The PDK used here is ASAP7 with modified .lib files: the timing, capacitance and power values were changed, while the .lef, .gds and wire RC files are unchanged. All results below are for the modified .lib, and differ from what the original PDK gives.

===== src/rtl/lsu_pkg.sv =====
// Purpose: shared types, RISC-V funct3 encodings and byte-strobe helper for the LSU.
// Latency: n/a (types and combinational function only).
// Backpressure: n/a.
package lsu_pkg;

  typedef enum logic [1:0] {
    IDLE = 2'd0,
    BUS  = 2'd1,
    RESP = 2'd2
  } lsu_state_e;

  typedef enum logic [1:0] {
    FC_NONE     = 2'd0,
    FC_MISALIGN = 2'd1,
    FC_UNMAPPED = 2'd2,
    FC_TIMEOUT  = 2'd3
  } fault_cause_e;

  // Loads
  localparam logic [2:0] LB  = 3'b000;
  localparam logic [2:0] LH  = 3'b001;
  localparam logic [2:0] LW  = 3'b010;
  localparam logic [2:0] LD  = 3'b011;
  localparam logic [2:0] LBU = 3'b100;
  localparam logic [2:0] LHU = 3'b101;
  localparam logic [2:0] LWU = 3'b110;
  // Stores
  localparam logic [2:0] SB  = 3'b000;
  localparam logic [2:0] SH  = 3'b001;
  localparam logic [2:0] SW  = 3'b010;
  localparam logic [2:0] SD  = 3'b011;

  // Byte strobes for a 2^size_log2 byte access at byte offset 'offset' of a
  // lane of up to 8 bytes; callers keep only the low DATA_WIDTH/8 bits.
  function automatic logic [7:0] gen_wstrb(input logic [1:0] size_log2,
                                           input logic [2:0] offset);
    logic [7:0] base;
    case (size_log2)
      2'd0:    base = 8'h01;
      2'd1:    base = 8'h03;
      2'd2:    base = 8'h0F;
      default: base = 8'hFF;
    endcase
    return base << offset;
  endfunction

endpackage


===== src/rtl/lsu_load_align.sv =====
// Purpose: extract the addressed byte/half/word/double from a bus word and sign/zero extend it.
// Latency: combinational.
// Backpressure: none.
// Ports: raw_data (bus word), offset (byte offset in word), funct3 (size/sign), load_data (result).
module lsu_load_align
  import lsu_pkg::*;
#(
  parameter int DATA_WIDTH = 32
) (
  input  logic [DATA_WIDTH-1:0]            raw_data,
  input  logic [$clog2(DATA_WIDTH/8)-1:0]  offset,
  input  logic [2:0]                       funct3,
  output logic [DATA_WIDTH-1:0]            load_data
);

  logic [DATA_WIDTH-1:0] shifted;

  always_comb begin
    shifted   = raw_data >> {offset, 3'b000};
    load_data = shifted;
    case (funct3[1:0])
      LB[1:0]: begin
        if (funct3[2]) load_data = DATA_WIDTH'(shifted[7:0]);
        else           load_data = DATA_WIDTH'($signed(shifted[7:0]));
      end
      LH[1:0]: begin
        if (funct3[2]) load_data = DATA_WIDTH'(shifted[15:0]);
        else           load_data = DATA_WIDTH'($signed(shifted[15:0]));
      end
      LW[1:0]: begin
        if (funct3[2]) load_data = DATA_WIDTH'(shifted[31:0]);
        else           load_data = DATA_WIDTH'($signed(shifted[31:0]));
      end
      default: load_data = shifted;  // double: only reachable at 64-bit
    endcase
  end

endmodule


===== src/rtl/lsu_bus_ctrl.sv =====
// Purpose: memory-stage load/store unit; decodes NUM_SLAVES regions, req/ack bus, fault reporting.
// Latency: zero-wait access completes (rsp_valid) 2 cycles after acceptance; faults after 1 cycle.
// Backpressure: stall holds the pipeline while a request is accepted or the bus waits for s_ack.
// Ports: clk/reset; req_* from the memory stage; stall/rsp_*/fault* back to pipeline and csr;
//        s_* request/ack bus to the slaves (s_ack[i] and s_rdata[i*DATA_WIDTH +: DATA_WIDTH] per slave).
// Option: define LSU_TIMEOUT_EN to abort BUS after TIMEOUT_CYCLES without ack (fault cause 3).
module lsu_bus_ctrl
  import lsu_pkg::*;
#(
  parameter int DATA_WIDTH = 32,
  parameter int ADDR_WIDTH = 32,
  parameter int NUM_SLAVES = 2,
  // Region tables are listed slave 0 first, i.e. slave 0 occupies the top slice.
  parameter logic [NUM_SLAVES*ADDR_WIDTH-1:0] SLAVE_BASE = {32'h0000_0000, 32'h8000_0000},
  parameter logic [NUM_SLAVES*ADDR_WIDTH-1:0] SLAVE_MASK = {32'hFFFF_0000, 32'hFFFF_FF00},
  parameter int TIMEOUT_CYCLES = 255
) (
  input  logic                             clk,
  input  logic                             reset,
  input  logic                             req_valid,
  input  logic                             req_we,
  input  logic [2:0]                       req_funct3,
  input  logic [ADDR_WIDTH-1:0]            req_addr,
  input  logic [DATA_WIDTH-1:0]            req_wdata,
  output logic                             stall,
  output logic                             rsp_valid,
  output logic [DATA_WIDTH-1:0]            rsp_rdata,
  output logic                             fault,
  output logic [1:0]                       fault_cause,
  output logic [ADDR_WIDTH-1:0]            fault_addr,
  output logic                             s_req,
  output logic [NUM_SLAVES-1:0]            s_sel,
  output logic                             s_we,
  output logic [ADDR_WIDTH-1:0]            s_addr,
  output logic [DATA_WIDTH-1:0]            s_wdata,
  output logic [DATA_WIDTH/8-1:0]          s_wstrb,
  input  logic [NUM_SLAVES-1:0]            s_ack,
  input  logic [NUM_SLAVES*DATA_WIDTH-1:0] s_rdata
);

  localparam int NB    = DATA_WIDTH / 8;
  localparam int OFF_W = $clog2(NB);
  localparam int IDX_W = (NUM_SLAVES > 1) ? $clog2(NUM_SLAVES) : 1;

  lsu_state_e            state_q, state_d;
  logic                  s_req_q, s_req_d;
  logic [NUM_SLAVES-1:0] s_sel_q, s_sel_d;
  logic                  s_we_q, s_we_d;
  logic [ADDR_WIDTH-1:0] s_addr_q, s_addr_d;
  logic [DATA_WIDTH-1:0] s_wdata_q, s_wdata_d;
  logic [NB-1:0]         s_wstrb_q, s_wstrb_d;
  logic [IDX_W-1:0]      sel_idx_q, sel_idx_d;
  logic [2:0]            funct3_q, funct3_d;
  fault_cause_e          cause_q, cause_d;
  logic [ADDR_WIDTH-1:0] fault_addr_q, fault_addr_d;
  logic [DATA_WIDTH-1:0] rsp_rdata_q, rsp_rdata_d;

  // Request decode (only meaningful in IDLE).
  logic                  hit;
  logic [IDX_W-1:0]      hit_idx;
  logic [3:0]            size_b;
  logic                  misaligned;
  logic [DATA_WIDTH-1:0] wdata_rep;
  logic [7:0]            wstrb_full;
  int                    lane;

  always_comb begin
    hit     = 1'b0;
    hit_idx = '0;
    // Scan downwards so the lowest matching index is the one left standing.
    for (int i = NUM_SLAVES - 1; i >= 0; i--) begin
      if ((req_addr & SLAVE_MASK[(NUM_SLAVES-1-i)*ADDR_WIDTH +: ADDR_WIDTH]) ==
          SLAVE_BASE[(NUM_SLAVES-1-i)*ADDR_WIDTH +: ADDR_WIDTH]) begin
        hit     = 1'b1;
        hit_idx = IDX_W'(i);
      end
    end
    size_b     = 4'd1 << req_funct3[1:0];
    misaligned = (size_b > 4'(NB)) || ((req_addr[2:0] & 3'(size_b - 4'd1)) != 3'd0);
    // Each byte lane takes the store byte whose index matches it modulo the access size.
    wdata_rep  = '0;
    lane       = 0;
    for (int i = 0; i < NB; i++) begin
      lane = i & (int'(size_b) - 1);
      wdata_rep[i*8 +: 8] = req_wdata[lane*8 +: 8];
    end
    wstrb_full = gen_wstrb(req_funct3[1:0], 3'(req_addr[OFF_W-1:0]));
  end

  logic                  ack_sel;
  logic [DATA_WIDTH-1:0] load_data;

  assign ack_sel = s_ack[sel_idx_q];

  lsu_load_align #(.DATA_WIDTH(DATA_WIDTH)) u_align (
    .raw_data  (s_rdata[sel_idx_q*DATA_WIDTH +: DATA_WIDTH]),
    .offset    (s_addr_q[OFF_W-1:0]),
    .funct3    (funct3_q),
    .load_data (load_data)
  );

`ifdef LSU_TIMEOUT_EN
  localparam int CNT_W = $clog2(TIMEOUT_CYCLES + 1);
  logic [CNT_W-1:0] cnt_q, cnt_d;
  logic             timed_out;
  assign timed_out = (cnt_q + CNT_W'(1)) == CNT_W'(TIMEOUT_CYCLES);
`else
  logic unused_timeout;
  assign unused_timeout = (TIMEOUT_CYCLES != 0);
`endif

  always_comb begin
    state_d      = state_q;
    s_req_d      = s_req_q;
    s_sel_d      = s_sel_q;
    s_we_d       = s_we_q;
    s_addr_d     = s_addr_q;
    s_wdata_d    = s_wdata_q;
    s_wstrb_d    = s_wstrb_q;
    sel_idx_d    = sel_idx_q;
    funct3_d     = funct3_q;
    cause_d      = cause_q;
    fault_addr_d = fault_addr_q;
    rsp_rdata_d  = rsp_rdata_q;
`ifdef LSU_TIMEOUT_EN
    cnt_d        = cnt_q;
`endif
    case (state_q)
      IDLE: begin
        if (req_valid) begin
          rsp_rdata_d = '0;
          if (misaligned || !hit) begin
            state_d      = RESP;
            cause_d      = misaligned ? FC_MISALIGN : FC_UNMAPPED;
            fault_addr_d = req_addr;
          end else begin
            state_d   = BUS;
            cause_d   = FC_NONE;
            s_req_d   = 1'b1;
            s_sel_d   = NUM_SLAVES'(1) << hit_idx;
            s_we_d    = req_we;
            s_addr_d  = req_addr;
            s_wdata_d = wdata_rep;
            s_wstrb_d = wstrb_full[NB-1:0];
            sel_idx_d = hit_idx;
            funct3_d  = req_funct3;
`ifdef LSU_TIMEOUT_EN
            cnt_d     = '0;
`endif
          end
        end
      end
      BUS: begin
        if (ack_sel) begin
          state_d     = RESP;
          s_req_d     = 1'b0;
          s_sel_d     = '0;
          s_we_d      = 1'b0;
          s_wstrb_d   = '0;
          rsp_rdata_d = s_we_q ? '0 : load_data;
        end
`ifdef LSU_TIMEOUT_EN
        else if (timed_out) begin
          state_d      = RESP;
          s_req_d      = 1'b0;
          s_sel_d      = '0;
          s_we_d       = 1'b0;
          s_wstrb_d    = '0;
          cause_d      = FC_TIMEOUT;
          fault_addr_d = s_addr_q;
        end else begin
          cnt_d = cnt_q + CNT_W'(1);
        end
`endif
      end
      default: state_d = IDLE;  // RESP: any req_valid here belongs to the retiring instruction
    endcase
  end

  always_ff @(posedge clk) begin
    if (reset) begin
      state_q      <= IDLE;
      s_req_q      <= 1'b0;
      s_sel_q      <= '0;
      s_we_q       <= 1'b0;
      s_addr_q     <= '0;
      s_wdata_q    <= '0;
      s_wstrb_q    <= '0;
      sel_idx_q    <= '0;
      funct3_q     <= '0;
      cause_q      <= FC_NONE;
      fault_addr_q <= '0;
      rsp_rdata_q  <= '0;
`ifdef LSU_TIMEOUT_EN
      cnt_q        <= '0;
`endif
    end else begin
      state_q      <= state_d;
      s_req_q      <= s_req_d;
      s_sel_q      <= s_sel_d;
      s_we_q       <= s_we_d;
      s_addr_q     <= s_addr_d;
      s_wdata_q    <= s_wdata_d;
      s_wstrb_q    <= s_wstrb_d;
      sel_idx_q    <= sel_idx_d;
      funct3_q     <= funct3_d;
      cause_q      <= cause_d;
      fault_addr_q <= fault_addr_d;
      rsp_rdata_q  <= rsp_rdata_d;
`ifdef LSU_TIMEOUT_EN
      cnt_q        <= cnt_d;
`endif
    end
  end

  assign stall       = ((state_q == IDLE) && req_valid) || (state_q == BUS);
  assign rsp_valid   = (state_q == RESP);
  assign fault       = rsp_valid && (cause_q != FC_NONE);
  assign fault_cause = rsp_valid ? cause_q : FC_NONE;
  assign fault_addr  = fault_addr_q;
  assign rsp_rdata   = rsp_rdata_q;
  assign s_req       = s_req_q;
  assign s_sel       = s_sel_q;
  assign s_we        = s_we_q;
  assign s_addr      = s_addr_q;
  assign s_wdata     = s_wdata_q;
  assign s_wstrb     = s_wstrb_q;

endmodule


===== config.mk =====
export PLATFORM = asap7
export DESIGN_NAME = lsu_bus_ctrl
export DESIGN_NICKNAME = d
export VERILOG_FILES = /design/src/rtl/lsu_pkg.sv /design/src/rtl/lsu_load_align.sv /design/src/rtl/lsu_bus_ctrl.sv
export SDC_FILE = /design/constraint.sdc
export NUM_CORES = 1
export LEC_CHECK = 0
export BC_NLDM_LIB_FILES = /design/modified/asap7sc7p5t_AO_RVT_FF_nldm_211120.lib /design/modified/asap7sc7p5t_INVBUF_RVT_FF_nldm_220122.lib /design/modified/asap7sc7p5t_OA_RVT_FF_nldm_211120.lib /design/modified/asap7sc7p5t_SIMPLE_RVT_FF_nldm_211120.lib /design/modified/asap7sc7p5t_SEQ_RVT_FF_nldm_220123.lib
export BUFFER_PORTS_ARGS = -buffer_cell BUFx3_ASAP7_75t_R
export CAP_MARGIN = 10
export CORE_MARGIN = 1.5
export CORE_UTILIZATION = 55
export CORNER = BC
export CTS_BUF_LIST = BUFx4_ASAP7_75t_R BUFx8_ASAP7_75t_R
export DETAILED_ROUTE_END_ITERATION = 8
export GPL_ROUTABILITY_DRIVEN = 0
export HOLD_SLACK_MARGIN = 2.0
export PLACE_DENSITY = 0.88
export REMOVE_ABC_BUFFERS = 1
export SYNTH_ARGS = -nofsm -noshare
export SYNTH_HDL_FRONTEND = slang
export SYNTH_SLANG_ARGS = --single-unit

===== constraint.sdc =====
# times in ps, capacitances in fF
create_clock -name clk -period 614 [get_ports clk]
set_input_delay 30.7 -clock clk [delete_from_list [all_inputs] [get_ports clk]]
set_output_delay 30.7 -clock clk [all_outputs]
set_load 5 [all_outputs]

===== asap7_excerpts/config.mk =====
# Some lines of asap7/config.mk
# A value set with ?= is a default, which the design's own settings replace.
export DONT_USE_CELLS          = *x1p*_ASAP7* *xp*_ASAP7*
export DONT_USE_CELLS          += SDF* ICG*
export IO_PLACER_H             ?= M4
export IO_PLACER_V             ?= M5
export PLACE_DENSITY ?= 0.60
export MIN_ROUTING_LAYER       ?= M2
export MIN_CLK_ROUTING_LAYER   ?= M4
export MAX_ROUTING_LAYER       ?= M7

===== asap7_excerpts/tech.lef =====
# Some lines of asap7/lef/asap7_tech_1x_201209.lef
LAYER M1
  TYPE ROUTING ;
  DIRECTION VERTICAL ;
  PITCH 0.036 ;
  WIDTH 0.018 ;
END M1
LAYER M2
  TYPE ROUTING ;
  DIRECTION HORIZONTAL ;
  WIDTH 0.018 ;
  PITCH 0.045 0.036 ;
END M2
LAYER M3
  TYPE ROUTING ;
  DIRECTION VERTICAL ;
  PITCH 0.036 ;
  WIDTH 0.018 ;
END M3
LAYER M4
  TYPE ROUTING ;
  DIRECTION HORIZONTAL ;
  PITCH 0.048 ;
  WIDTH 0.024 ;
END M4
LAYER M5
  TYPE ROUTING ;
  DIRECTION VERTICAL ;
  PITCH 0.048 ;
  WIDTH 0.024 ;
END M5
LAYER M6
  TYPE ROUTING ;
  DIRECTION HORIZONTAL ;
  PITCH 0.064 ;
  WIDTH 0.032 ;
END M6
LAYER M7
  TYPE ROUTING ;
  DIRECTION VERTICAL ;
  PITCH 0.064 ;
  WIDTH 0.032 ;
  TYPE ROUTING ;
  DIRECTION VERTICAL ;
END M7
# Some lines of asap7/lef/asap7sc7p5t_28_R_1x_220121a.lef
SITE asap7sc7p5t
  CLASS CORE ;
  SIZE 0.054 BY 0.270 ;
END asap7sc7p5t

===== asap7_excerpts/setRC.tcl =====
# Some lines of asap7/setRC.tcl
# kohm/um and fF/um, for estimates until the routed wires are extracted.
set_layer_rc -layer M2 -resistance 4.62311E-02 -capacitance 1.84542E-01
set_layer_rc -layer M3 -resistance 3.63251E-02 -capacitance 1.53955E-01
set_layer_rc -layer M4 -resistance 2.03083E-02 -capacitance 1.89434E-01
set_layer_rc -layer M5 -resistance 1.93005E-02 -capacitance 1.71593E-01
set_layer_rc -layer M6 -resistance 1.18619E-02 -capacitance 1.76146E-01
set_layer_rc -layer M7 -resistance 1.25311E-02 -capacitance 1.47030E-01
set_wire_rc -signal -resistance 3.23151E-02 -capacitance 1.73323E-01
set_wire_rc -clock -resistance 5.13971E-02 -capacitance 1.44549E-01

===== asap7_excerpts/modified/cells.lib =====
/* modified .lib: these are not the original PDK's values */
/* Excerpt of the modified library that the flow read. It holds, for a selection of cell families,
   the type with the most instances after synthesis of the first run. It also covers part of the
   worst setup path after layout of the first run. Some of that path's arcs have their delay table,
   with only the index points near the path's slews and loads. The other tables are samples, cut to
   their first index points. All files have the units and conditions of the first. Other cells,
   attributes and tables are omitted. */
/* /design/modified/asap7sc7p5t_AO_RVT_FF_nldm_211120.lib (modified) */
library (asap7sc7p5t_AO_RVT_FF_nldm_211120) {
  delay_model : table_lookup;
  capacitive_load_unit (1,ff);
  leakage_power_unit : "1pW";
  time_unit : "1ps";
  voltage_unit : "1V";
  nom_voltage : 0.77;
  lu_table_template (delay_template_7x7_x1) {
    variable_1 : input_net_transition;
    variable_2 : total_output_net_capacitance;
  }
  cell (AO21x1_ASAP7_75t_R) {
    area : 0.08748;
    leakage_power () {
      value : 72.1733;
    }
    pin (Y) {
      direction : output;
      function : "(A1 * A2) + (B)";
    }
    pin (A1) {
      direction : input;
      capacitance : 0.669609;
      rise_capacitance : 0.669609;
      fall_capacitance : 0.660525;
    }
    pin (A2) {
      direction : input;
      capacitance : 0.684907;
      rise_capacitance : 0.684907;
      fall_capacitance : 0.684721;
    }
    pin (B) {
      direction : input;
      capacitance : 0.68522;
      rise_capacitance : 0.676963;
      fall_capacitance : 0.68522;
    }
  }
  cell (AOI211x1_ASAP7_75t_R) {
    area : 0.17496;
    pin (Y) {
      direction : output;
      function : "(!A1 * !B * !C) + (!A2 * !B * !C)";
      timing () {
        related_pin : "A1";
        timing_sense : negative_unate;
        timing_type : combinational;
        cell_fall (delay_template_7x7_x1) {
          index_1 ("40, 80, 160, 320");
          index_2 ("0.72, 1.44");
          values ( \
            "17.0315, 20.5504", \
            "21.4326, 25.7376", \
            "27.8816, 33.1911", \
            "36.9295, 43.7401" \
          );
        }
      }
    }
    pin (A1) {
      direction : input;
      capacitance : 0.989032;
      rise_capacitance : 0.979668;
      fall_capacitance : 0.989032;
    }
    pin (A2) {
      direction : input;
      capacitance : 1.07676;
      rise_capacitance : 1.05968;
      fall_capacitance : 1.07676;
    }
    pin (B) {
      direction : input;
      capacitance : 1.05308;
      rise_capacitance : 1.03546;
      fall_capacitance : 1.05308;
    }
    pin (C) {
      direction : input;
      capacitance : 1.14445;
      rise_capacitance : 1.14445;
      fall_capacitance : 1.14267;
    }
  }
}
/* /design/modified/asap7sc7p5t_INVBUF_RVT_FF_nldm_220122.lib (modified) */
library (asap7sc7p5t_INVBUF_RVT_FF_nldm_211120) {
  lu_table_template (delay_template_7x7_x1) {
    variable_1 : input_net_transition;
    variable_2 : total_output_net_capacitance;
  }
  power_lut_template (power_template_7x7_x1) {
    variable_1 : input_transition_time;
    variable_2 : total_output_net_capacitance;
  }
  cell (BUFx2_ASAP7_75t_R) {
    area : 0.0729;
    leakage_power () {
      value : 67.8433;
    }
    pin (Y) {
      direction : output;
      function : "A";
      timing () {
        related_pin : "A";
        timing_sense : positive_unate;
        timing_type : combinational;
        cell_fall (delay_template_7x7_x1) {
          index_1 ("20, 40");
          index_2 ("1.44, 2.88");
          values ( \
            "21.064, 23.6401", \
            "26.5792, 29.3054" \
          );
        }
      }
    }
    pin (A) {
      direction : input;
      capacitance : 0.727073;
      rise_capacitance : 0.727073;
      fall_capacitance : 0.72665;
    }
  }
  cell (INVx1_ASAP7_75t_R) {
    area : 0.04374;
    leakage_power () {
      value : 19.8959;
    }
    pin (Y) {
      direction : output;
      function : "!A";
      timing () {
        related_pin : "A";
        timing_sense : negative_unate;
        timing_type : combinational;
        cell_fall (delay_template_7x7_x1) {
          index_1 ("80, 160");
          index_2 ("11.52, 23.04, 46.08");
          values ( \
            "47.7315, 72.105, 120.3", \
            "62.4946, 94.1859, 143.383" \
          );
        }
      }
      internal_power () {
        related_pin : "A";
        rise_power (power_template_7x7_x1) {
          index_1 ("5, 10, 20");
          index_2 ("0.72, 1.44, 2.88");
          values ( \
            "0.131136, 0.135058, 0.138276", \
            "0.126261, 0.128622, 0.131011", \
            "0.127964, 0.128886, 0.129656" \
          );
        }
      }
    }
    pin (A) {
      direction : input;
      capacitance : 0.642693;
      rise_capacitance : 0.642657;
      fall_capacitance : 0.642693;
    }
  }
}
/* /design/modified/asap7sc7p5t_OA_RVT_FF_nldm_211120.lib (modified) */
library (asap7sc7p5t_OA_RVT_FF_nldm_211120) {
  lu_table_template (delay_template_7x7_x1) {
    variable_1 : input_net_transition;
    variable_2 : total_output_net_capacitance;
  }
  power_lut_template (power_template_7x7_x1) {
    variable_1 : input_transition_time;
    variable_2 : total_output_net_capacitance;
  }
  cell (OA211x2_ASAP7_75t_R) {
    area : 0.11664;
    leakage_power () {
      value : 76.909;
    }
    pin (Y) {
      direction : output;
      function : "(A1 * B * C) + (A2 * B * C)";
      internal_power () {
        related_pin : "C";
        when : "(!A1 * A2 * B)";
        rise_power (power_template_7x7_x1) {
          index_1 ("5, 10, 20");
          index_2 ("1.44, 2.88, 5.76");
          values ( \
            "0.297501, 0.305279, 0.317249", \
            "0.294742, 0.302257, 0.31433", \
            "0.291318, 0.297666, 0.301368" \
          );
        }
      }
    }
    pin (A1) {
      direction : input;
      capacitance : 0.514108;
      rise_capacitance : 0.509807;
      fall_capacitance : 0.514108;
    }
    pin (A2) {
      direction : input;
      capacitance : 0.541898;
      rise_capacitance : 0.541564;
      fall_capacitance : 0.541898;
    }
    pin (B) {
      direction : input;
      capacitance : 0.415166;
      rise_capacitance : 0.415166;
      fall_capacitance : 0.408776;
    }
    pin (C) {
      direction : input;
      capacitance : 0.424898;
      rise_capacitance : 0.424898;
      fall_capacitance : 0.417185;
    }
  }
  cell (OA21x2_ASAP7_75t_R) {
    area : 0.10206;
    pin (Y) {
      direction : output;
      function : "(A1 * B) + (A2 * B)";
      timing () {
        related_pin : "A1";
        timing_sense : positive_unate;
        timing_type : combinational;
        cell_fall (delay_template_7x7_x1) {
          index_1 ("10, 20, 40");
          index_2 ("5.76, 11.52, 23.04");
          values ( \
            "23.4238, 30.3077, 43.2573", \
            "25.477, 32.3031, 45.2467", \
            "28.9783, 35.9638, 48.9439" \
          );
        }
      }
    }
    pin (A1) {
      direction : input;
      capacitance : 0.587439;
      rise_capacitance : 0.579614;
      fall_capacitance : 0.587439;
    }
    pin (A2) {
      direction : input;
      capacitance : 0.616065;
      rise_capacitance : 0.616065;
      fall_capacitance : 0.616;
    }
    pin (B) {
      direction : input;
      capacitance : 0.604505;
      rise_capacitance : 0.604505;
      fall_capacitance : 0.597789;
    }
  }
}
/* /design/modified/asap7sc7p5t_SIMPLE_RVT_FF_nldm_211120.lib (modified) */
library (asap7sc7p5t_SIMPLE_RVT_FF_nldm_250407) {
  lu_table_template (delay_template_7x7) {
    variable_1 : input_net_transition;
    variable_2 : total_output_net_capacitance;
  }
  cell (AND2x2_ASAP7_75t_R) {
    area : 0.08748;
    cell_leakage_power : 54.8337;
    leakage_power () {
      value : 54.8337;
    }
    pin (Y) {
      direction : output;
      function : "(A * B)";
      timing () {
        related_pin : "A";
        timing_sense : positive_unate;
        timing_type : combinational;
        cell_fall (delay_template_7x7) {
          index_1 ("40, 80, 160, 320");
          index_2 ("1.44, 2.88");
          values ( \
            "34.3618, 37.5909", \
            "44.5798, 48.0784", \
            "59.3252, 63.2184", \
            "81.3939, 85.8184" \
          );
        }
      }
    }
    pin (A) {
      direction : input;
      capacitance : 0.542906;
      rise_capacitance : 0.542906;
      fall_capacitance : 0.532067;
    }
    pin (B) {
      direction : input;
      capacitance : 0.553931;
      rise_capacitance : 0.553093;
      fall_capacitance : 0.553931;
    }
  }
  cell (NAND2x1_ASAP7_75t_R) {
    area : 0.08748;
    cell_leakage_power : 64.9903;
    leakage_power () {
      value : 64.9903;
    }
    pin (Y) {
      direction : output;
      function : "(!A) + (!B)";
      timing () {
        related_pin : "A";
        timing_sense : negative_unate;
        timing_type : combinational;
        cell_rise (delay_template_7x7) {
          index_1 ("5, 10");
          index_2 ("0.72, 1.44, 2.88");
          values ( \
            "8.60798, 10.8305, 15.1507", \
            "10.4273, 12.6631, 17.0127" \
          );
        }
      }
    }
    pin (A) {
      direction : input;
      capacitance : 1.34872;
      rise_capacitance : 1.34872;
      fall_capacitance : 1.30664;
    }
    pin (B) {
      direction : input;
      capacitance : 1.35069;
      rise_capacitance : 1.34868;
      fall_capacitance : 1.35069;
    }
  }
  cell (NOR2x1_ASAP7_75t_R) {
    area : 0.08748;
    cell_leakage_power : 20.6428;
    leakage_power () {
      value : 20.6428;
    }
    pin (Y) {
      direction : output;
      function : "(!A * !B)";
      timing () {
        related_pin : "A";
        timing_sense : negative_unate;
        timing_type : combinational;
        cell_rise (delay_template_7x7) {
          index_1 ("5, 10, 20");
          index_2 ("0.72, 1.44, 2.88");
          values ( \
            "5.56019, 7.10824, 10.136", \
            "6.55892, 8.15638, 11.1993", \
            "7.8456, 9.75021, 13.1314" \
          );
        }
      }
    }
    pin (A) {
      direction : input;
      capacitance : 0.99139;
      rise_capacitance : 0.958003;
      fall_capacitance : 0.99139;
    }
    pin (B) {
      direction : input;
      capacitance : 1.00481;
      rise_capacitance : 1.00481;
      fall_capacitance : 1.00303;
    }
  }
  cell (OR3x1_ASAP7_75t_R) {
    area : 0.08748;
    cell_leakage_power : 40.0437;
    leakage_power () {
      value : 40.0437;
    }
    pin (Y) {
      direction : output;
      function : "(A) + (B) + (C)";
      timing () {
        related_pin : "A";
        timing_sense : positive_unate;
        timing_type : combinational;
        cell_rise (delay_template_7x7) {
          index_1 ("5, 10, 20");
          index_2 ("0.72, 1.44");
          values ( \
            "13.1809, 15.9273", \
            "15.0377, 17.7875", \
            "17.574, 20.3634" \
          );
        }
      }
    }
    pin (A) {
      direction : input;
      capacitance : 0.68638;
      rise_capacitance : 0.68638;
      fall_capacitance : 0.68509;
    }
    pin (B) {
      direction : input;
      capacitance : 0.643846;
      rise_capacitance : 0.631533;
      fall_capacitance : 0.643846;
    }
    pin (C) {
      direction : input;
      capacitance : 0.678581;
      rise_capacitance : 0.664821;
      fall_capacitance : 0.678581;
    }
  }
}
/* /design/modified/asap7sc7p5t_SEQ_RVT_FF_nldm_220123.lib (modified) */
library (asap7sc7p5t_SEQ_RVT_FF_nldm_220123) {
  lu_table_template (delay_template_7x7) {
    variable_1 : input_net_transition;
    variable_2 : total_output_net_capacitance;
  }
  power_lut_template (passive_power_template_7x1) {
    variable_1 : input_transition_time;
  }
  cell (DFFHQNx1_ASAP7_75t_R) {
    area : 0.2916;
    leakage_power () {
      value : 106.996;
    }
    pin (QN) {
      direction : output;
      function : "IQN";
      timing () {
        related_pin : "CLK";
        timing_sense : non_unate;
        timing_type : rising_edge;
        cell_rise (delay_template_7x7) {
          index_1 ("5, 10, 20, 40");
          index_2 ("11.52, 23.04");
          values ( \
            "86.538, 125.458", \
            "88.5513, 127.457", \
            "91.8346, 130.752", \
            "96.5818, 135.505" \
          );
        }
      }
    }
    pin (CLK) {
      direction : input;
      capacitance : 0.438488;
      rise_capacitance : 0.434657;
      fall_capacitance : 0.438488;
      internal_power () {
        when : "(!D * !QN)";
        fall_power (passive_power_template_7x1) {
          index_1 ("5, 10, 20");
          values ( \
            "0.613148, 0.608199, 0.603794" \
          );
        }
      }
    }
    pin (D) {
      direction : input;
      capacitance : 0.521934;
      rise_capacitance : 0.521934;
      fall_capacitance : 0.520175;
    }
    ff (IQN,IQNN) {
      clocked_on : "CLK";
      next_state : "!D";
    }
  }
}

The following results are with the modified .lib, not the original.
* Cells and area after synthesis of the first run, for the excerpt's cell types
Instances and area:
- INVx1 | count 164, area of all instances 7.173 µm²
- DFFHQNx1 | count 144, area of all instances 41.990 µm²
- OA211x2 | count 106, area of all instances 12.364 µm²
- AO21x1 | count 79, area of all instances 6.911 µm²
- AND2x2 | count 70, area of all instances 6.124 µm²
- BUFx2 | count 69, area of all instances 5.030 µm²
- OR3x1 | count 57, area of all instances 4.986 µm²
- OA21x2 | count 54, area of all instances 5.511 µm²
- NAND2x1 | count 25, area of all instances 2.187 µm²
- AOI211x1 | count 24, area of all instances 4.199 µm²
- NOR2x1 | count 8, area of all instances 0.700 µm²
- other types (15) | count 115, area of all instances 12.874 µm²
- total | count 915, area of all instances 110.050 µm²

* Cell delays on the worst setup path of the routed design of the first run
Loads are pin plus wire capacitance. Wire resistance can move a delay away from a plain table lookup.
Launch: path kind flip-flop to flip-flop, clock arrival at the launching flip-flop 71.7 ps
Arc by arc:
- DFFHQNx1 | timing arc CLK -> QN, transitions rise -> rise, wire delay to the input 0.0 ps, input transition 14.7 ps, load capacitance 14.75 fF, cell delay 99.1 ps
- INVx1 | timing arc A -> Y, transitions rise -> fall, wire delay to the input 4.5 ps, input transition 126.1 ps, load capacitance 26.08 fF, cell delay 85.5 ps
- AND2x2 | timing arc A -> Y, transitions fall -> fall, wire delay to the input 11.6 ps, input transition 146.5 ps, load capacitance 1.06 fF, cell delay 55.8 ps
- AO22x1 | timing arc B2 -> Y, transitions fall -> fall, wire delay to the input 0.1 ps, input transition 14.3 ps, load capacitance 1.34 fF, cell delay 22.0 ps
- OA21x2 | timing arc A1 -> Y, transitions fall -> fall, wire delay to the input 0.1 ps, input transition 11.3 ps, load capacitance 7.04 fF, cell delay 24.9 ps
- AOI21x1 | timing arc B -> Y, transitions fall -> rise, wire delay to the input 0.6 ps, input transition 21.8 ps, load capacitance 19.58 fF, cell delay 58.9 ps
- AOI211x1 | timing arc A1 -> Y, transitions rise -> fall, wire delay to the input 4.8 ps, input transition 126.1 ps, load capacitance 0.79 fF, cell delay 25.6 ps
- BUFx2 | timing arc A -> Y, transitions fall -> fall, wire delay to the input 0.1 ps, input transition 31.8 ps, load capacitance 0.72 fF, cell delay 23.0 ps
End of the path: data arrival time 488.3 ps, data required time 682.5 ps, setup slack 194.2 ps

The following results are with the modified .lib, not the original.
==> results of run 1 <==
==> report_power, final <==
part           total [mW]  switching (mW)  internal (mW)
registers           0.307         0.00296          0.304
clock network       0.311           0.139          0.172
logic               0.163          0.0724         0.0901
total               0.781           0.215          0.566
==> flip-flops by register name, indices dropped and copies added (netlist names), 2 cells and up <==
name,flops
fault_addr,32
rsp_rdata,32
s_addr,32
s_wdata,32
s_wstrb,4
funct3_q,3
cause_q,2
s_sel,2
state_q,2
==> per-stage QoR <==
stage	std cells	setup slack, ps
2_1_floorplan	841	80.9
3_3_place_gp	1225	201
3_5_place_dp	1227	202
4_1_cts	1393	211
5_1_grt	1397	180
6_report	1397	194
==> logic make-up after synthesis <==
| group | count (synthesis) |
|---|---|
| simple gates | 216 |
| flops | 144 |
| buf+inv | 238 |
| compound gates | 317 |
==> worst max-delay path by stage <==
stage | end | from | cells after the start
2_1_floorplan | s_wstrb[0] | sel_idx_q | 6
3_3_place_gp | s_wdata[28] | req_funct3[1] | 7
3_5_place_dp | s_wdata[26] | req_funct3[1] | 7
4_1_cts | rsp_rdata[31] | s_addr[0] | 7
5_1_grt | rsp_rdata[31] | s_addr[0] | 7
6_report | rsp_rdata[31] | s_addr[0] | 7
==> cell type report <==
| type | count | area (um2) |
|---|---|---|
| clock buffer | 19 | 3.11 |
| inverter | 164 | 7.19 |
| fill | 846 | 46.9 |
| multi-input combinational | 533 | 55.3 |
| tap | 102 | 2.97 |
| sequential | 144 | 42.0 |
| timing repair buffer | 423 | 35.6 |
| clock inverter | 12 | 1.01 |
==> worst max-delay path, stage by stage, from the launching register on <==
cell and delay [ps]:
DFFHQNx1 99, INVx1 85, AND2x2 56, AO22x1 22, OA21x2 25, AOI21x1 59
AOI211x1 26, BUFx2 23
==> cell usage in the layout, fill, tap and decap left out <==
master and n:
INVx5 3, BUFx16f 1, OR2x2 13, AND3x1 26
BUFx4 3, AO22x1 3, AOI21x1 17, OA211x2 106
BUFx24 1, BUFx8 16, AO21x2 1, DFFHQNx1 143
AO32x1 10, INVx2 1, AND2x2 70, AO21x1 79
NAND2x1 25, OR5x1 3, INVx4 5, OR4x1 11
INVx1 164, AND5x1 1, AOI211x1 24, OA22x2 15
BUFx2 139, NOR2x1 8, NOR3x1 1, OA21x2 54
OR3x1 57, INVx3 3, BUFx3 282, OAI22x1 8
DFFHQNx2 1, NAND3x1 1
==> per-layer routing <==
layer / routed length (um) / up-vias / global-route usage
M2: 1060 / 5264 / 0.274
M7: 0 / - / 0
M5: 193 / 0 / 0.0478
M6: 0 / 0 / 0
M1: - / 3865 / -
M3: 1600 / 1041 / 0.268
M4: 564 / 204 / 0.0728
==> results.cfg, run 1 <==
[clock_tree]
clock_sinks = 144
cts_hold_buf = 135
cts_setup_buffers = 0
cts-root-buf = BUFx4
h-tree-depth = 4
cts_tree = built
clock_latency_ps = 72
cts_made_buffers = 17
clk_pin_slew_ps = 15
cts_max_path_buffers = 2
ctsResizeCount = 0

[global_route]
overflow = 0
grt_start_max_net_pins = 64
grt_pass1_wl_mm = 5.19
first_global_vias = 9576
grt_usage = 0.135

[yosys]
ys_ff_latch = 144
yosysTopAreaCellShare = 0.382
post_synth_num_cell_types = 26
synthSimpleGateAreaFrac = 0.176
yosys_warnings = 1
async_flop_share = 0
synth_compound_area_frac = 0.327
ys_top_cells_by_area = DFFHQNx1 38%, OA211x2 11%, INVx1 6.5%
synth_commonest_cells = 164 x INVx1, 144 x DFFHQNx1, 106 x OA211x2, 79 x AO21x1, 70 x AND2x2
synthXorXnorAreaFrac = 0
yosysSeqAreaShare = 0.382
syn_inst = 915
synth.most_common_cell = INVx1
post-synth-top-area-cell = DFFHQNx1
syn_area_um2 = 110
synthAdderAreaFrac = 0
ys.flop_type = DFFHQNx1
synth_comb_area_leader = compound AO/OA/AOI/OAI gates
avgSynthCellArea_um2 = 0.120

[worst_hold_path]
hold_end = s_wdata[27]
min_path_cells = 4
hp-start = req_wdata[27]
hold_class = primary input to register

[floorplanning]
placementRows = 51
start_util = 0.567
die_x_um = 17.1
die-area_um2 = 294
coreArea_um2 = 194
die_h_um = 17.1
top_level_ports = 278

[setup_path]
regToRegEndpoint = rsp_rdata[31]
crit_arrival_ps = 488
r2r_cells = 7
reg2reg_slack_ps = 194
required_ps = 683
reg2reg_from = s_addr[0]
crit_fanout = 28
worstSetupStartpointType = register
path_class = register to register
endpoint_kind = register

[layout]
finalCoreUtilization = 0.758
fin_area_um2 = 147
area_delta_synth_final_pct = 33.7
n_antenna_cell = 0
fin_nets = 1420
final_layout_size_suffix_gt1_frac = 0.551

[timing]
fin_crit_sh = 0.684
max_freq_ghz = 2.38
final.setup.tns_ps = 0
setup_viol = 0
maxSlewHeadroom = 0.363
hold-worst-slack_ps = 5.16
rsz0062_at_grt = no
worst_pin_slew_ps = 204
clock_skew_ps = 3.71
hold_viol_final = 0
post-route-min-period_ps = 420
slew_violations = 0

[route]
routed-via-count = 10374
firstDrtPassIters = 4
ant_nets = 0
avgRoutedWirePerCell_um = 2.45
viasPerCell = 7.43
drt-initial-drc-count = 361
drc = 0
routed_wirelength_mm = 3.42

[placed_design]
detailed_place_hpwl_mm = 2.18
numPortBuffers = 277
dpl_cell_area_um2 = 133

[pwr]
cellPowerDensity_nw_per_um2 = 5300
finalPower_mw = 0.781
ir_worst_vdd_uv = 2310
p_leak_nw = 72.4

[run_status]
outcome = finished clean

[flow_run]
maxCapViolations = 0
(Power assumes the default switching activity.)
==> inputs of run 2 (changes only) <==
--- a/config.mk
+++ b/config.mk
@@ -5,6 +5,7 @@
 export SDC_FILE = /design/constraint.sdc
 export NUM_CORES = 1
 export LEC_CHECK = 0
+export ABC_AREA = 1
 export BC_NLDM_LIB_FILES = /design/modified/asap7sc7p5t_AO_RVT_FF_nldm_211120.lib /design/modified/asap7sc7p5t_INVBUF_RVT_FF_nldm_220122.lib /design/modified/asap7sc7p5t_OA_RVT_FF_nldm_211120.lib /design/modified/asap7sc7p5t_SIMPLE_RVT_FF_nldm_211120.lib /design/modified/asap7sc7p5t_SEQ_RVT_FF_nldm_220123.lib
 export BUFFER_PORTS_ARGS = -buffer_cell BUFx3_ASAP7_75t_R
 export CAP_MARGIN = 10
@@ -15,7 +16,7 @@
 export DETAILED_ROUTE_END_ITERATION = 8
 export GPL_ROUTABILITY_DRIVEN = 0
 export HOLD_SLACK_MARGIN = 2.0
-export PLACE_DENSITY = 0.88
+export PLACE_DENSITY = 0.87
 export REMOVE_ABC_BUFFERS = 1
 export SYNTH_ARGS = -nofsm -noshare
 export SYNTH_HDL_FRONTEND = slang
==> constraint.sdc (replaced) <==
# times in ps, capacitances in fF
create_clock -name clk -period 430 [get_ports clk]
set_input_delay 21.5 -clock clk [delete_from_list [all_inputs] [get_ports clk]]
set_output_delay 21.5 -clock clk [all_outputs]
set_load 5 [all_outputs]
The following results are with the modified .lib, not the original.
==> results.cfg, run 2 <==
[run_status]
outcome = finished clean

[global_route]
grt_pass1_wl_mm = 5.82
grt_start_max_net_pins = 48
overflow = 0
grt_usage = 0.132
first_global_vias = 11370

[route]
routed-via-count = 11652
avgRoutedWirePerCell_um = 2.06
routed_wirelength_mm = 3.77
ant_nets = 0
viasPerCell = 6.36
firstDrtPassIters = 4
drt-initial-drc-count = 201
drc = 0

[floorplanning]
start_util = 0.561
die_x_um = 18.4
placementRows = 56
coreArea_um2 = 232
top_level_ports = 278
die-area_um2 = 338
die_h_um = 18.4

[worst_hold_path]
hold_class = primary input to register
hp-start = s_rdata[59]

[pwr]
p_leak_nw = 80.2
ir_worst_vdd_uv = 3420
cellPowerDensity_nw_per_um2 = 6770

[timing]
post-route-min-period_ps = 381
rsz0062_at_grt = no
maxSlewHeadroom = 0.546
worst_pin_slew_ps = 145
hold-worst-slack_ps = 1.95
fin_crit_sh = 0.887
setup_viol = 0
slew_violations = 0
clock_skew_ps = 5.12
max_freq_ghz = 2.62
hold_viol_final = 0

[setup_path]
crit_arrival_ps = 453
worstSetupStartpointType = register
cp_cell_sequence = INVx2, NOR2x1, INVx2, NOR2x1, INVx2, NOR2x1, INVx1, NOR2x2, BUFx6f, OAI21x1, AOI21x1, BUFx2
reg2reg_from = state_q[1]
critPathLaunch = state_q[1]
required_ps = 501
crit_fanout = 47
endpoint_kind = register
path_class = register to register
max_stage_delay_ps = 56
slowest_stage = NOR2x2

[yosys]
synth.most_common_cell = NOR2x1
post_synth_num_cell_types = 24
ys_ff_latch = 144
syn_inst = 1137
avgSynthCellArea_um2 = 0.115
synth_commonest_cells = 278 x NOR2x1, 225 x INVx1, 144 x DFFHQNx1, 87 x AOI21x1, 82 x OAI21x1
yosysSeqAreaShare = 0.323
ys_top_cells_by_area = DFFHQNx1 32%, NOR2x1 19%, AOI21x1 7.8%
yosysTopAreaCellShare = 0.323
ys.flop_type = DFFHQNx1
async_flop_share = 0
syn_area_um2 = 130
yosys_warnings = 1
post-synth-top-area-cell = DFFHQNx1

[placed_design]
numPortBuffers = 277
detailed_place_hpwl_mm = 2.29
dpl_cell_area_um2 = 153

[clock_tree]
cts_max_path_buffers = 2
clock_sinks = 144
cts_tree = built
h-tree-depth = 4
ctsResizeCount = 0
clk_pin_slew_ps = 17
clock_latency_ps = 74
cts_made_buffers = 17
cts-root-buf = BUFx4

[layout]
fin_nets = 1843
area_delta_synth_final_pct = 41.1
finalCoreUtilization = 0.792
fin_area_um2 = 184
n_antenna_cell = 0
final_cell_mix = 326 x BUFx2, 285 x BUFx3, 278 x NOR2x1
final_layout_size_suffix_gt1_frac = 0.441
n_fill_cell = 918
final_common_cell = BUFx2

[flow_run]
maxCapViolations = 0
[run 2: cell count changes after synthesis, moves of 57 or more]
| cell | delta |
|---|---|
| NOR2x1 | +270 |
| OA211x2 | -100 |
| INVx1 | +61 |
| OAI21x1 | +82 |
| AOI21x1 | +70 |
| OR3x1 | -57 |
[run 2: logic make-up (layout without fill, tap and decap cells)]
group                  Yosys count  after routing  synth area share
AND/OR/NAND/NOR                409            409             0.310
buffers and inverters          299            881             0.122
AO/OA/AOI/OAI                  285            285             0.245
flip-flops                     144            144             0.323
[run 2: area by class of cell]
| class | instances | area [um2] | area share |
|---|---|---|---|
| multi-input combinational | 694 | 72.3 | 0.394 |
| tap | 112 | 3.27 | 0.0178 |
| sequential | 144 | 42.0 | 0.229 |
| inverter | 235 | 10.5 | 0.0571 |
| timing repair buffer | 614 | 49.1 | 0.267 |
| clock buffer | 17 | 2.90 | 0.0158 |
| clock inverter | 15 | 3.65 | 0.0198 |
[run 2: repair_timing]
action	4_1_cts	5_1_grt
hold buffers	302	24
setup buffers	0	0
endpoints found under the hold margin	120	12
[run 2: critical path: cells and delay by family, from the launching register on]
kind / cells / cell delay (ps)
flip-flops: 1 / 54
buffers and inverters: 6 / 151
AO/OA/AOI/OAI: 2 / 28
AND/OR/NAND/NOR: 4 / 111
[run 2: path summary, 6_finish.rpt]
check	depth (start not counted)	slack, ps	to
worst max-delay path	12	49	s_addr[6]
worst min-delay path	8	2	rsp_rdata[19]
worst max register to register	12	49	s_addr[6]
worst min register to register	3	50	s_wstrb[0]
[run 2: through the flow]
stage	setup slack (ps)	total power, mW	setup TNS, ps	instances
6_report	48.8	1.24	0	1831
2_1_floorplan	-16.3	0.596	-290	1073
4_1_cts	60.4	1.23	0	1807
3_3_place_gp	87.1	0.682	0	1473
3_5_place_dp	82.5	0.684	0	1473
5_1_grt	38.8	1.27	0	1831
[run 2: layer usage]
metal / routed length (um) / track usage / share of wire / up-vias
M5: 192 / 0.0417 / 0.051 / 0
M1: - / - / - / 4611
M4: 463 / 0.0568 / 0.12 / 212
M2: 1170 / 0.254 / 0.31 / 5986
M6: 0 / 0 / 0 / 0
M3: 1940 / 0.288 / 0.51 / 843
M7: 0 / 0 / 0 / -
[run 2: report_power, final]
group	internal (mW)	switching (mW)
Sequential	0.435	0.00435
Clock	0.249	0.243
Combinational	0.157	0.155
Total	0.841	0.403
==> inputs of run 3 (changes only) <==
--- a/config.mk
+++ b/config.mk
@@ -6,17 +6,17 @@
 export NUM_CORES = 1
 export LEC_CHECK = 0
 export ABC_AREA = 1
+export ABC_CLOCK_PERIOD_IN_PS = 430
 export BC_NLDM_LIB_FILES = /design/modified/asap7sc7p5t_AO_RVT_FF_nldm_211120.lib /design/modified/asap7sc7p5t_INVBUF_RVT_FF_nldm_220122.lib /design/modified/asap7sc7p5t_OA_RVT_FF_nldm_211120.lib /design/modified/asap7sc7p5t_SIMPLE_RVT_FF_nldm_211120.lib /design/modified/asap7sc7p5t_SEQ_RVT_FF_nldm_220123.lib
 export BUFFER_PORTS_ARGS = -buffer_cell BUFx3_ASAP7_75t_R
 export CAP_MARGIN = 10
 export CORE_MARGIN = 1.5
-export CORE_UTILIZATION = 55
+export CORE_UTILIZATION = 54
 export CORNER = BC
-export CTS_BUF_LIST = BUFx4_ASAP7_75t_R BUFx8_ASAP7_75t_R
 export DETAILED_ROUTE_END_ITERATION = 8
 export GPL_ROUTABILITY_DRIVEN = 0
 export HOLD_SLACK_MARGIN = 2.0
-export PLACE_DENSITY = 0.87
+export PLACE_DENSITY = 0.85
 export REMOVE_ABC_BUFFERS = 1
 export SYNTH_ARGS = -nofsm -noshare
 export SYNTH_HDL_FRONTEND = slang
The following results are with the modified .lib, not the original.
==> results.cfg, run 3 (synthesis results as in run 2) <==
[run_status]
outcome = finished clean

[floorplanning]
die_x_um = 18.5
die-area_um2 = 343
start_util = 0.546
coreArea_um2 = 239
top_level_ports = 278
die_h_um = 18.5
placementRows = 57

[pwr]
p_sw_mw = 0.421
finalPower_mw = 1.33
pwr-share-comb = 0.241
ir_worst_vdd_uv = 3670
p_leak_nw = 83.5
p_int_mw = 0.907
p_seq_frac = 0.331
cellPowerDensity_nw_per_um2 = 7050
power.share.clock = 0.428
swShare = 0.317

[timing]
clock_skew_ps = 4.52
hold-worst-slack_ps = 2.71
maxSlewHeadroom = 0.525
post-route-min-period_ps = 380
setup_ws_ps = 49.9
rsz0062_at_grt = no
final.setup.tns_ps = 0
hold_viol_final = 0
max_freq_ghz = 2.63
setup_viol = 0
worst_pin_slew_ps = 152
fin_crit_sh = 0.884
slew_violations = 0

[layout]
fin_nets = 1902
area_delta_synth_final_pct = 44.6
final_layout_size_suffix_gt1_frac = 0.460
final_cell_mix = 385 x BUFx2, 285 x BUFx3, 278 x NOR2x1
n_antenna_cell = 0
final_common_cell = BUFx2

[setup_path]
endpoint_kind = register
cp_cell_sequence = INVx2, NOR2x1, INVx2, NOR2x1, INVx2, NOR2x1, INVx1, NOR2x2, BUFx6f, NAND2x1, BUFx2, AOI21x1, BUFx2
crit_buf_inv = 7
worstSetupStartpointType = register
crit_fanout = 33
max_stage_delay_ps = 55
crit_arrival_ps = 456
path_class = register to register
required_ps = 506
cp_top_family = buffers and inverters
slowest_stage = DFFHQNx1

[placed_design]
detailed_place_hpwl_mm = 2.26
place_ws_ps = 97.4
numPortBuffers = 277

[route]
routed_wirelength_mm = 3.81
viasPerCell = 6.35
drc = 0
routed-via-count = 12013
firstDrtPassIters = 4
ant_nets = 0
drt-initial-drc-count = 220
avgRoutedWirePerCell_um = 2.01

[clock_tree]
cts_hold_buf = 303
cts-root-buf = BUFx4
clk_pin_slew_ps = 15
h-tree-depth = 4
cts_setup_buffers = 0
cts_tree = built
clock_sinks = 144
cts_made_buffers = 17
ctsResizeCount = 0
clock_latency_ps = 79
cts_max_path_buffers = 2

[global_route]
overflow = 0
first_global_vias = 11225
grt_pass1_wl_mm = 5.56
grt_start_max_net_pins = 55
grt_usage = 0.125

[worst_hold_path]
hold_class = primary input to register

[flow_run]
maxCapViolations = 0
[run 3: changes by cell type in the layout (fill, tap and decap cells not counted)]
cell          delta
BUFx2           +59
BUFx10          +16
BUFx8           -16
CKINVDCx8        -3
INVx4            -2
INVx6            +2
CKINVDCx10       +1
CKINVDCx5p33     -1
CKINVDCx6p67     +1
INVx5            +1
INVx8            +1
[run 3: path summary, 6_finish.rpt]
check	startpoint	endpoint	slack, ps	cells after the start
worst max-delay path	state_q[1]	s_wdata[6]	50	13
worst min-delay path	s_rdata[31]	rsp_rdata[7]	3	7
worst max register to register	state_q[1]	s_wdata[6]	50	13
worst min register to register	s_wstrb[0]	s_wstrb[0]	50	3
[run 3: cell type report]
class                           count  area [um2]
Multi-Input combinational cell    694        72.3
Timing Repair Buffer              673        53.4
Fill cell                         994        50.2
Sequential cell                   144        42.0
Inverter                          235        10.5
Clock buffer                       17        3.37
Clock inverter                     15        3.37
Tap cell                          114        3.32
[run 3: power groups by stage]
| stage | Combinational, mW | Sequential, mW | Clock (mW) |
|---|---|---|---|
| final | 0.320 | 0.440 | 0.568 |
| after detailed placement | 0.229 | 0.454 | 0 |
| after global routing | 0.329 | 0.440 | 0.585 |
| after CTS | 0.295 | 0.440 | 0.567 |
| after global placement | 0.228 | 0.454 | 0 |
| after floorplan | 0.142 | 0.454 | 0 |
[run 3: worst reg2reg max path: cells and delay by family (launching register included)]
family / cells / stage delay, ps
AOI/OAI and AO/OA: 1 / 9
buffers and inverters: 7 / 179
DFF: 1 / 55
and+or+nand+nor: 5 / 133
[run 3: per-stage QoR]
step	cells	area, um2	util
4_1_cts	1810	182	0.764
3_3_place_gp	1475	153	0.643
5_1_grt	1892	188	0.789
3_5_place_dp	1475	153	0.643
2_1_floorplan	1073	125	-
6_report	1892	188	0.789
[run 3: per-layer routing]
metal	vias to the layer above	wire (um)	global-route usage
M7	-	0	0
M6	0	0	0
M5	0	209	0.0391
M4	206	453	0.0544
M3	831	1950	0.272
M2	6247	1190	0.240
M1	4729	-	-
